===== config.mk =====
export PLATFORM = asap7
export DESIGN_NAME = fsk_tx_sequencer
export DESIGN_NICKNAME = d
export VERILOG_FILES = /design/src/rtl/fsk_tx_sequencer.sv
export SDC_FILE = /design/constraint.sdc
export NUM_CORES = 1
export LEC_CHECK = 0
export ABC_CLOCK_PERIOD_IN_PS = 320
export BUFFER_PORTS_ARGS = -buffer_cell BUFx2_ASAP7_75t_R
export CAP_MARGIN = 20
export CORE_UTILIZATION = 30
export CORNER = TC
export CTS_BUF_LIST = BUFx8_ASAP7_75t_R
export DETAILED_ROUTE_END_ITERATION = 10
export SETUP_SLACK_MARGIN = 2.0
export SYNTH_ARGS = -nofsm -noshare
export SYNTH_HDL_FRONTEND = slang
export SYNTH_SLANG_ARGS = --single-unit

===== constraint.sdc =====
# times in ps, capacitances in fF
create_clock -name clk -period 320 [get_ports clk]
set_input_delay 64 -clock clk [delete_from_list [all_inputs] [get_ports clk]]
set_output_delay 64 -clock clk [all_outputs]
set_load 2 [all_outputs]

===== src/rtl/fsk_tx_sequencer.sv =====
// fsk_tx_sequencer: turns a framed byte stream into enable/phase drive for the 8-bit FSK modulator.
//
// A frame is an alternating 1,0,... preamble followed by data bytes sent MSB first. Every bit
// lasts one full sweep of the 256-entry phase table: 256/PHASE_STEP sample strobes.
// A one-byte holding buffer decouples the valid/ready input from the bit timing.
// If the next byte is missing at a byte boundary and the current byte was not marked last,
// the frame is aborted.
//
// Optional feature: define FSK_PARITY_EN to append an even-parity bit after each byte's
// 8 data bits. The parity bit is the XOR of the 8 data bits.
//
// Ports:
//   clk, rst_n   clock (rising edge) and asynchronous active-low reset
//   sample_en    sample-rate strobe; phase and bit state advance only when high
//   in_data      data byte
//   in_valid     in_data/in_last valid
//   in_last      byte is the final byte of the frame
//   in_ready     byte accepted when in_valid & in_ready (combinational)
//   fsk_enable   current bit to the modulator (1 = table1, 0 = table2)
//   fsk_phase    phase index to the modulator
//   busy         frame in progress (preamble or data)
//   frame_done   one-cycle pulse at normal frame end
//   underrun     one-cycle pulse when a frame is aborted for lack of a byte
module fsk_tx_sequencer #(
    parameter int unsigned PHASE_STEP    = 32,
    parameter int unsigned PREAMBLE_BITS = 8
) (
    input  logic       clk,
    input  logic       rst_n,
    input  logic       sample_en,
    input  logic [7:0] in_data,
    input  logic       in_valid,
    input  logic       in_last,
    output logic       in_ready,
    output logic       fsk_enable,
    output logic [7:0] fsk_phase,
    output logic       busy,
    output logic       frame_done,
    output logic       underrun
);

    localparam logic [1:0] ST_IDLE     = 2'd0;
    localparam logic [1:0] ST_PREAMBLE = 2'd1;
    localparam logic [1:0] ST_DATA     = 2'd2;
    localparam logic [1:0] ST_DONE     = 2'd3;

`ifdef FSK_PARITY_EN
    localparam int unsigned BITS_PER_BYTE = 9;
`else
    localparam int unsigned BITS_PER_BYTE = 8;
`endif

    localparam logic [7:0] STEP       = 8'(PHASE_STEP);
    localparam logic [7:0] LAST_PHASE = 8'(256 - PHASE_STEP);
    localparam logic [6:0] PRE_LAST   = 7'(PREAMBLE_BITS - 1);
    localparam logic [3:0] LAST_BIT   = 4'(BITS_PER_BYTE - 1);

    logic [1:0] state;
    logic [7:0] buf_data;
    logic       buf_full;
    logic       buf_last;
    logic       last_seen;   // a byte flagged last has been accepted in this frame
    logic [6:0] shreg;       // bits still to send of the current byte; MSB is next
    logic       cur_last;    // byte currently on air is the final one
    logic [3:0] bit_idx;
    logic [6:0] pre_cnt;
`ifdef FSK_PARITY_EN
    logic       par_q;
`endif

    logic       handshake;
    logic       bit_end;
    logic       byte_end;
    logic       pre_end;
    logic       load_byte;
    logic [7:0] next_byte;
    logic       next_last;

    always_comb begin
        in_ready = 1'b0;
        case (state)
            ST_IDLE:              in_ready = 1'b1;
            ST_PREAMBLE, ST_DATA: in_ready = ~buf_full & ~last_seen;
            default:              in_ready = 1'b0;
        endcase
    end

    assign handshake = in_valid & in_ready;
    assign bit_end   = sample_en & (fsk_phase == LAST_PHASE);
    assign byte_end  = (state == ST_DATA) & bit_end & (bit_idx == LAST_BIT);
    assign pre_end   = (state == ST_PREAMBLE) & bit_end & (pre_cnt == PRE_LAST);

    // A byte boundary with an empty buffer but a same-cycle handshake bypasses the buffer.
    assign load_byte = pre_end | (byte_end & (buf_full | handshake));
    assign next_byte = buf_full ? buf_data : in_data;
    assign next_last = buf_full ? buf_last : in_last;

    always_ff @(posedge clk or negedge rst_n) begin
        if (!rst_n) begin
            state      <= ST_IDLE;
            fsk_phase  <= 8'd0;
            fsk_enable <= 1'b1;
            busy       <= 1'b0;
            frame_done <= 1'b0;
            underrun   <= 1'b0;
            buf_data   <= 8'd0;
            buf_full   <= 1'b0;
            buf_last   <= 1'b0;
            last_seen  <= 1'b0;
            shreg      <= 7'd0;
            cur_last   <= 1'b0;
            bit_idx    <= 4'd0;
            pre_cnt    <= 7'd0;
`ifdef FSK_PARITY_EN
            par_q      <= 1'b0;
`endif
        end else begin
            frame_done <= 1'b0;
            underrun   <= 1'b0;

            case (state)
                ST_IDLE: begin
                    if (handshake) begin
                        buf_data   <= in_data;
                        buf_last   <= in_last;
                        buf_full   <= 1'b1;
                        last_seen  <= in_last;
                        pre_cnt    <= 7'd0;
                        fsk_phase  <= 8'd0;
                        fsk_enable <= 1'b1;
                        busy       <= 1'b1;
                        state      <= ST_PREAMBLE;
                    end
                end

                ST_PREAMBLE: begin
                    if (sample_en) begin
                        // Wraps to 0 naturally on the bit boundary.
                        fsk_phase <= fsk_phase + STEP;
                        if (bit_end && !pre_end) begin
                            pre_cnt    <= pre_cnt + 7'd1;
                            // Preamble bit k is 1 for even k; next bit is k = pre_cnt + 1.
                            fsk_enable <= pre_cnt[0];
                        end
                        if (pre_end) begin
                            state <= ST_DATA;
                        end
                    end
                end

                ST_DATA: begin
                    if (handshake) begin
                        last_seen <= in_last;
                        if (!byte_end) begin
                            buf_data <= in_data;
                            buf_last <= in_last;
                            buf_full <= 1'b1;
                        end
                    end
                    if (sample_en) begin
                        fsk_phase <= fsk_phase + STEP;
                        if (bit_end && !byte_end) begin
                            bit_idx    <= bit_idx + 4'd1;
                            shreg      <= {shreg[5:0], 1'b0};
                            fsk_enable <= shreg[6];
`ifdef FSK_PARITY_EN
                            if (bit_idx == 4'd7) begin
                                fsk_enable <= par_q;
                            end
`endif
                        end
                        if (byte_end && !load_byte) begin
                            state      <= cur_last ? ST_DONE : ST_IDLE;
                            frame_done <= cur_last;
                            underrun   <= ~cur_last;
                            busy       <= 1'b0;
                            fsk_enable <= 1'b1;
                            last_seen  <= 1'b0;
                        end
                    end
                end

                ST_DONE: begin
                    fsk_phase  <= 8'd0;
                    fsk_enable <= 1'b1;
                    state      <= ST_IDLE;
                end

                default: state <= ST_IDLE;
            endcase

            if (load_byte) begin
                shreg      <= next_byte[6:0];
                fsk_enable <= next_byte[7];
                cur_last   <= next_last;
                bit_idx    <= 4'd0;
                buf_full   <= 1'b0;
`ifdef FSK_PARITY_EN
                par_q      <= ^next_byte;
`endif
            end
        end
    end

endmodule


==> flow_summary_export.csv, run 1 <==
group,metric,value,unit
global_route,overflow,0,
run_status,outcome,"finished, final reports clean",
yosys,ys_warn_count,1,
clock_tree,cts_hold_buf,0,
worst_hold_path,worstHoldPathType,"in -> async",
global_route,grt_max_degree,28,
pwr,seq_power_share,0.388,
clock_tree,cts_tree,"done",
clock_tree,cts-resized-gates,0,
sta,rsz0062_at_grt,"false",
pwr,switching_share,0.349,
route,top_layer_used,"M5",
clock_tree,clkLatencyLatePin,48,ps
die,die_h,12.4,um
yosys,synth_top_area_frac,0.453,
sta,fin_setup_tns,0,ps
sta,slew_headroom,0.727,
route,first_pass_iters,3,
clock_tree,cts_buffers,5,
global_route,grtUsageTotal,0.0503,
sta,fin_ws,16.8,ps
worst_setup_path,worst-path-max-fanout,9,
worst_setup_path,required,362,ps
yosys,avgSynthCellArea,0.141,um2
yosys,yosysSeqAreaShare,0.453,
yosys,synthCells,231,
yosys,yosysTopAreaCell,"DFFASRHQNx1",
finish,syn2layout_area_growth,20.5,%
sta,min_period,303,ps
finish,final_area,39.4,um2
pwr,p_switching,0.000198,W
clock_tree,clock_sinks,39,
clock_tree,clk_pin_slew,17,ps
die,initial_utilization,0.307,
clock_tree,postCtsSetupBuffers,0,
clock_tree,cts_buffer_depth,2,
clock_tree,cts-htree-levels,2,
place,placed_cell_area,38.1,um2
global_route,grt_pass1_wl,1.01,mm
pwr,intPower,0.000369,W
die,die_w,12.4,um
finish,antenna_cells,0,
worst_setup_path,cp-start-kind,"flop",
sta,final-setup-viol-count,0,
worst_setup_path,crit_arrival,346,ps
pwr,peakVddDrop,4.21,mV
sta,hold_viol_final,0,
pwr,power_leakage,27.4,nW
pwr,power_density,14400,mW/mm2
sta,slew_violations,0,
route,first_iter_violations,55,
route,wl_per_cell,1.65,um
yosys,synth_area_leaders,"DFFASRHQNx1 (45%), AND3x1 (5.4%), AO21x1 (4.8%)",
route,wl_m3,315,um
worst_setup_path,critPathCaptureType,"flop",
clock_tree,clockRootBuffer,"BUFx8",
die,dieArea,155,um2
yosys,syn_area,32.6,um2
die,placementRows,38,
sta,period_share,0.947,
place,post-place-ws,19.7,ps
route,drc_errors,0,
yosys,synth_cell_type_count,38,
yosys,async_flop_share,1.00,
yosys,ys_ff_latch,39,
yosys,ys.flop_type,"DFFASRHQNx1",
global_route,grt_pass1_vias,2149,
worst_setup_path,path_class,"reg -> reg",
run,drv_cap,0,
worst_setup_path,reg2reg_depth,5,
route,dr_wl_m4,34,um
die,core-area,106,um2
sta,fmax,3300,MHz
place,io_buffer_count,20,
route,wl_m2,245,um
sta,clock-skew-final,2.64,ps
finish,fin_nets,310,
route,ant_nets,0,
place,place.gp.congestion,0.553,
finish,drive_gt1_frac,0.258,
pwr,pwr-share-comb,0.397,
route,drt-total-wl,617,um
die,num_io_pins,26,
sta,worstMarginPinSlew,87.3,ps
place,place_hpwl,465,um
route,dr_total_vias,2330,
pwr,p_clk_frac,0.214,
route,vias_per_cell,6.23,
## path summary, 6_finish.rpt
check,from,slack (ps),endpoint
worst max-delay path,state[0]$_DFFE_PN0P_,17,fsk_enable$_DFFE_PN1P_
worst min-delay path,rst_n,17,pre_cnt[6]$_DFFE_PN0P_
worst max register to register,state[0]$_DFFE_PN0P_,17,fsk_enable$_DFFE_PN1P_
worst min register to register,bit_idx[3]$_DFFE_PN0P_,59,bit_idx[3]$_DFFE_PN0P_
max in group asynchronous,rst_n,222,bit_idx[0]$_DFFE_PN0P_
min in group clk,in_data[4],38,buf_data[4]$_DFFE_PN0P_
## cell usage after synthesis, types with 2 or more instances
master / number
DFFASRHQNx1: 39
AND4x1: 2
OAI21x1: 7
AND5x1: 2
AND3x1: 20
BUFx2: 15
AO221x1: 7
INVx1: 25
NOR3x1: 2
OR5x1: 2
NOR2x1: 11
OR3x1: 8
OA21x2: 12
AO21x1: 18
OR2x2: 3
AO22x1: 2
AOI21x1: 6
AND2x2: 6
AO32x1: 3
OA211x2: 4
OR4x1: 3
NAND2x1: 18
## state kept, by name, summed over array words and instances (netlist names)
register,count
fsk_enable,1
fsk_phase,3
frame_done,1
busy,1
buf_data,8
pre_cnt,7
last_seen,1
state,2
buf_last,1
buf_full,1
shreg,7
bit_idx,4
cur_last,1
underrun,1
## layer usage
layer / track usage / vias up
M7: 0 / -
M3: 0.104 / 87
M6: 0 / 0
M1: - / 890
M5: 0.0131 / 0
M4: 0.0155 / 25
M2: 0.113 / 1328
## worst max-delay path, cell delays in order (launching register included)
cell and delay, ps:
DFFASRHQNx1 74, INVx2 29, OR5x1 52, OA33x2 58, OA211x2 46, AO221x2 35
## per-stage QoR
step | power [W] | util | std cells | hold slack, ps
5_1_grt | 0.000590 | 0.370 | 374 | 18.4
3_3_place_gp | 0.000446 | 0.358 | 366 | 59.3
4_1_cts | 0.000570 | 0.370 | 374 | 18.6
6_report | 0.000567 | 0.370 | 374 | 17.2
3_5_place_dp | 0.000449 | 0.358 | 366 | 58.8
2_1_floorplan | 0.000403 | - | 273 | 37.3
## kinds of logic after synthesis
logic type / after synthesis / share of synthesized area
other: 2 / 0.00268
and+or+nand+nor: 80 / 0.229
DFF: 39 / 0.453
adders and majority gates: 1 / 0.00402
xor gates and xnor gates: 2 / 0.00983
AOI/OAI and AO/OA: 64 / 0.226
buffers and inverters: 43 / 0.0759
## power by group through the flow
| stage | logic, W | clock network, W | registers, W |
|---|---|---|---|
| after floorplan | 0.000184 | 0 | 0.000220 |
| after detailed placement | 0.000225 | 0 | 0.000223 |
| after global routing | 0.000238 | 0.000128 | 0.000223 |
| final | 0.000225 | 0.000122 | 0.000220 |
| after CTS | 0.000226 | 0.000124 | 0.000220 |
| after global placement | 0.000224 | 0 | 0.000222 |
## cell usage in the layout, fill, tap and decap left out, types with 4 or more instances in the layout
cell	netlist	layout
BUFx3	1	13
OR3x1	8	8
BUFx8	0	6
TIEHIx1	1	39
INVx1	25	25
OA21x2	12	12
AOI21x1	6	6
OA211x2	4	4
AO21x1	18	18
NAND2x1	18	18
OAI21x1	7	7
AO221x1	7	7
NOR2x1	11	11
AND3x1	20	20
BUFx2	15	20
AND2x2	6	6
TIELOx1	1	5
DFFASRHQNx1	39	39
## cell type report
class | instances | area (um2)
clock inverters | 2 | 0.190
well taps | 76 | 2.22
multi-input cells | 147 | 15.3
flip-flops and latches | 39 | 14.8
clock buffers | 6 | 1.05
repair buffers | 34 | 2.74
tie cells | 44 | 1.92
inverters | 26 | 1.15
fillers | 523 | 67.0
Power figures use the tool's default switching activity.
==> run 2, diff against run 1 <==
==> constraint.sdc (replaced) <==
# times in ps, capacitances in fF
create_clock -name clk -period 320 [get_ports clk]
set_input_delay 16 -clock clk [delete_from_list [all_inputs] [get_ports clk]]
set_output_delay 16 -clock clk [all_outputs]
set_load 2 [all_outputs]
==> flow_summary_export.csv, run 2 (same netlist as run 1, synthesis figures left out) <==
group,metric,value,unit
pwr,seq_power_share,0.390,
finish,biggestRegsByFlops,"buf_data (8), pre_cnt (7), shreg (7)",
pwr,p_switching,0.000201,W
die,initial_utilization,0.307,
pwr,switching_share,0.357,
finish,final_area,40.1,um2
die,die_h,12.4,um
clock_tree,cts-htree-levels,2,
pwr,intPower,0.000361,W
sta,min_period,292,ps
finish,fillCellCount,531,
global_route,overflow,0,
pwr,p_clk_frac,0.207,
clock_tree,clock_sinks,39,
sta,final-setup-viol-count,0,
worst_setup_path,crit_chain,"OR3x1, OR2x2, OA33x2, OA211x2, AO221x2",
global_route,grt_pass1_wl,1.01,mm
place,placed_cell_area,38.0,um2
worst_setup_path,required,365,ps
clock_tree,clkLatencyLatePin,49,ps
sta,fmax,3420,MHz
sta,period_share,0.914,
clock_tree,cts_buffer_depth,2,
die,placementRows,38,
finish,final_cell_mix,"DFFASRHQNx1 (39), TIEHIx1 (39), BUFx2 (30)",
worst_setup_path,critPathCaptureType,"flop",
route,first_pass_iters,2,
sta,rsz0062_at_grt,"false",
finish,antenna_cells,0,
clock_tree,clockRootBuffer,"BUFx8",
clock_tree,cts_tree,"done",
global_route,grtUsageTotal,0.0507,
route,ant_nets,0,
pwr,power_leakage,27.7,nW
route,dr_total_vias,2379,
finish,drive_gt1_frac,0.280,
clock_tree,cts-resized-gates,0,
route,first_iter_violations,71,
sta,worstMarginPinSlew,126,ps
finish,fin_nets,319,
finish,largest_register_ffs,8,
place,place.gp.congestion,0.539,
die,core-area,106,um2
finish,stdcell_count,383,
die,dieArea,155,um2
worst_hold_path,worstHoldPathType,"in -> async",
global_route,grt_max_degree,29,
sta,slew_headroom,0.606,
worst_setup_path,path_class,"reg -> reg",
place,io_buffer_count,20,
sta,hold_viol_final,0,
pwr,peakVddDrop,3.13,mV
worst_setup_path,critical-path-slowest-cell,"DFFASRHQNx1",
place,place_hpwl,455,um
worst_setup_path,startpoint,"bit_idx[0]$_DFFE_PN0P_",
finish,syn2layout_area_growth,22.7,%
route,drc_errors,0,
run_status,outcome,"finished, final reports clean",
clock_tree,cts_hold_buf,10,
worst_setup_path,cpPeakStageDelay,72,ps
worst_setup_path,worst-path-max-fanout,8,
die,num_io_pins,26,
worst_setup_path,crit_arrival,337,ps
clock_tree,clk_pin_slew,18,ps
run,drv_cap,0,
finish,regMostFlops,"buf_data",
clock_tree,cts_buffers,5,
global_route,grt_pass1_vias,2205,
place,numPlacedInstances,365,
route,drt-total-wl,620,um
clock_tree,postCtsSetupBuffers,0,
pwr,total_power,0.000562,W
worst_setup_path,r2r_start,"bit_idx[0]$_DFFE_PN0P_",
sta,slew_violations,0,
route,wl_per_cell,1.62,um
die,die_w,12.4,um
worst_setup_path,cp-start-kind,"flop",
worst_setup_path,crit_family,"compound AO/OA/AOI/OAI gates",
worst_setup_path,path_buf_inv,0,
route,vias_per_cell,6.21,
sta,clock-skew-final,2.28,ps
pwr,power_density,14000,mW/mm2
sta,fin_setup_tns,0,ps
pwr,pwr-share-comb,0.402,
## run 2: power by group through the flow
stage          combinational [W]  sequential (W)  clock [W]
6_report                0.000226        0.000219   0.000117
5_1_grt                 0.000240        0.000222   0.000123
4_1_cts                 0.000227        0.000219   0.000119
3_5_place_dp            0.000225        0.000222          0
3_3_place_gp            0.000223        0.000222          0
2_1_floorplan           0.000184        0.000220          0
## run 2: final cells by class
class | count | area, um2 | share of cell area
clock buffer | 5 | 0.875 | 0.0218
clock inverter | 3 | 0.496 | 0.0124
inverter | 26 | 1.15 | 0.0287
multi-input combinational | 147 | 15.3 | 0.382
sequential | 39 | 14.8 | 0.369
tap | 76 | 2.22 | 0.0553
tie | 44 | 1.92 | 0.0480
timing repair buffer | 43 | 3.32 | 0.0830
## run 2: worst paths after layout
kind                                            to  slack (ps)  cells after the start
max in group asynchronous  buf_data[1]$_DFFE_PN0P_         237                      3
min reg2reg                 bit_idx[3]$_DFFE_PN0P_          60                      1
min                         pre_cnt[6]$_DFFE_PN0P_           2                      2
max reg2reg                 fsk_enable$_DFFE_PN1P_          28                      5
min in group clk              frame_done$_DFF_PN0_           5                      3
max                         fsk_enable$_DFFE_PN1P_          28                      5
## run 2: routing by layer
metal | up-vias | global-route usage | routed length [um]
M5 | 0 | 0.0147 | 20
M1 | 908 | - | -
M3 | 90 | 0.101 | 308
M7 | - | 0 | 0
M2 | 1352 | 0.118 | 253
M6 | 0 | 0 | 0
M4 | 29 | 0.0145 | 37
## run 2: stage by stage
step | hold WS, ps | worst slack [ps] | utilization
after global routing | 4.36 | 19.7 | 0.377
after floorplan | -10.7 | 21.7 | -
after detailed placement | 42.5 | 29.5 | 0.357
final | 2.06 | 27.6 | 0.377
after CTS | 3.26 | 28.5 | 0.377
after global placement | 41.9 | 30.6 | 0.357
==> run 3, diff against run 2 <==
CORE_ASPECT_RATIO = 1.75   (was not set)
CORE_MARGIN = 1.5   (was not set)
PLACE_DENSITY = 0.44   (was not set)
==> flow_summary_export.csv, run 3 (same netlist as run 1, synthesis figures left out) <==
group,metric,value,unit
finish,final_util,0.383,
finish,syn2layout_area_growth,24.0,%
sta,fin_setup_tns,0,ps
clock_tree,cts-resized-gates,0,
worst_setup_path,path_buf_inv,0,
clock_tree,clock_sinks,39,
pwr,power_density,14000,mW/mm2
run_status,outcome,"finished, violations left",
run_status,violations,"negative hold slack",
sta,fin_ws,24.1,ps
die,placementRows,50,
sta,period_share,0.925,
finish,final_cell_mix,"DFFASRHQNx1 (39), TIEHIx1 (39), BUFx2 (29)",
global_route,grt_pass1_wl,1.11,mm
global_route,overflow,0,
pwr,intPower,0.000369,W
sta,slew_violations,0,
clock_tree,clk_pin_slew,16,ps
place,place_hpwl,533,um
worst_setup_path,worst-path-max-fanout,9,
finish,regMostFlops,"buf_data",
worst_setup_path,path_class,"reg -> reg",
clock_tree,clockRootBuffer,"BUFx8",
global_route,grtUsageTotal,0.0476,
clock_tree,postCtsSetupBuffers,0,
sta,whs,-1.97,ps
finish,biggestRegsByFlops,"buf_data (8), pre_cnt (7), shreg (7)",
pwr,switching_share,0.348,
die,die_w,10.9,um
pwr,p_switching,0.000197,W
finish,fin_nets,317,
clock_tree,cts_tree,"done",
global_route,grt_max_degree,40,
route,drc_errors,0,
place,place.gp.congestion,0.506,
worst_setup_path,crit_arrival,338,ps
sta,slew_headroom,0.437,
pwr,peakVddDrop,2.61,mV
sta,hold_viol_final,4,
clock_tree,cts_buffer_depth,2,
finish,largest_register_ffs,8,
worst_setup_path,cpPeakStageDelay,88,ps
die,initial_utilization,0.309,
finish,final_area,40.5,um2
worst_setup_path,crit_chain,"OR5x1, OA33x2, OA211x2, AO221x2",
worst_setup_path,critPathCaptureType,"flop",
global_route,grt_pass1_vias,2276,
die,die_h,16.8,um
route,first_pass_iters,2,
worst_setup_path,crit_family,"compound AO/OA/AOI/OAI gates",
sta,min_period,296,ps
clock_tree,cts_buffers,5,
route,ant_nets,0,
route,wl_per_cell,1.71,um
sta,rsz0062_at_grt,"false",
route,vias_per_cell,5.71,
finish,antenna_cells,0,
finish,drive_gt1_frac,0.275,
die,dieArea,183,um2
finish,fillCellCount,565,
run,drv_cap,0,
route,first_iter_violations,34,
worst_setup_path,required,362,ps
place,post-place-ws,27.1,ps
route,drt-total-wl,694,um
worst_setup_path,cp-start-kind,"flop",
clock_tree,clkLatencyLatePin,49,ps
clock_tree,cts-htree-levels,2,
sta,clock-skew-final,3.10,ps
worst_hold_path,worstHoldPathType,"in -> async",
die,num_io_pins,26,
place,placed_cell_area,38.6,um2
pwr,power_leakage,27.7,nW
pwr,pwr-share-comb,0.406,
worst_setup_path,critical-path-slowest-cell,"DFFASRHQNx1",
sta,fmax,3380,MHz
pwr,p_clk_frac,0.207,
sta,final-setup-viol-count,0,
die,core-area,106,um2
place,io_buffer_count,20,
pwr,seq_power_share,0.386,
sta,worstMarginPinSlew,180,ps
route,dr_total_vias,2312,
==> run 3: worst register-to-register path: cells and delay by family, from the launching register on <==
kind	cells	stage delay, ps
flip-flops	1	88
AND/OR/NAND/NOR	1	62
AO/OA/AOI/OAI	3	141
==> run 3: worst paths after layout <==
kind,start,to,slack [ps],depth (start not counted)
worst max-delay path,state[1]$_DFFE_PN0P_,fsk_enable$_DFFE_PN1P_,24,4
worst min-delay path,rst_n,pre_cnt[0]$_DFFE_PN0P_,-2,1
worst max register to register,state[1]$_DFFE_PN0P_,fsk_enable$_DFFE_PN1P_,24,4
worst min register to register,bit_idx[3]$_DFFE_PN0P_,bit_idx[3]$_DFFE_PN0P_,59,1
max in group asynchronous,rst_n,fsk_enable$_DFFE_PN1P_,248,1
min in group clk,in_valid,frame_done$_DFF_PN0_,6,3
==> run 3: final cells by class <==
class | count | area [um2] | area share
Tie cell | 44 | 1.92 | 0.0476
Clock inverter | 2 | 0.131 | 0.00324
Multi-Input combinational cell | 147 | 15.3 | 0.378
Timing Repair Buffer | 41 | 3.22 | 0.0796
Tap cell | 100 | 2.92 | 0.0720
Clock buffer | 6 | 1.05 | 0.0259
Inverter | 26 | 1.15 | 0.0285
Sequential cell | 39 | 14.8 | 0.365
==> run 3: per-stage QoR <==
step                total power, W  cells
floorplan                 0.000403    273
global placement          0.000452    388
detailed placement        0.000452    388
CTS                       0.000572    405
global route              0.000589    405
finish                    0.000565    405
==> run 3: what timing repair did <==
action                                  CTS  global route
endpoints found under the hold margin     9             0
endpoints found under the setup margin    0             0
hold buffers                              9             0
==> run 3: power by group through the flow <==
stage          sequential [W]  combinational (W)  clock, W
3_3_place_gp         0.000222           0.000230         0
5_1_grt              0.000222           0.000243  0.000124
4_1_cts              0.000219           0.000233  0.000120
6_report             0.000218           0.000230  0.000117
3_5_place_dp         0.000222           0.000230         0
2_1_floorplan        0.000220           0.000184         0
==> run 3: routing by layer <==
| metal | track usage | share of wire | up-vias | routed length, um |
|---|---|---|---|---|
| M1 | - | - | 904 | - |
| M2 | 0.0828 | 0.35 | 1320 | 242 |
| M3 | 0.114 | 0.58 | 61 | 400 |
| M4 | 0.0106 | 0.030 | 27 | 21 |
| M5 | 0.0204 | 0.043 | 0 | 30 |
| M6 | 0 | 0 | 0 | 0 |
| M7 | 0 | 0 | - | 0 |
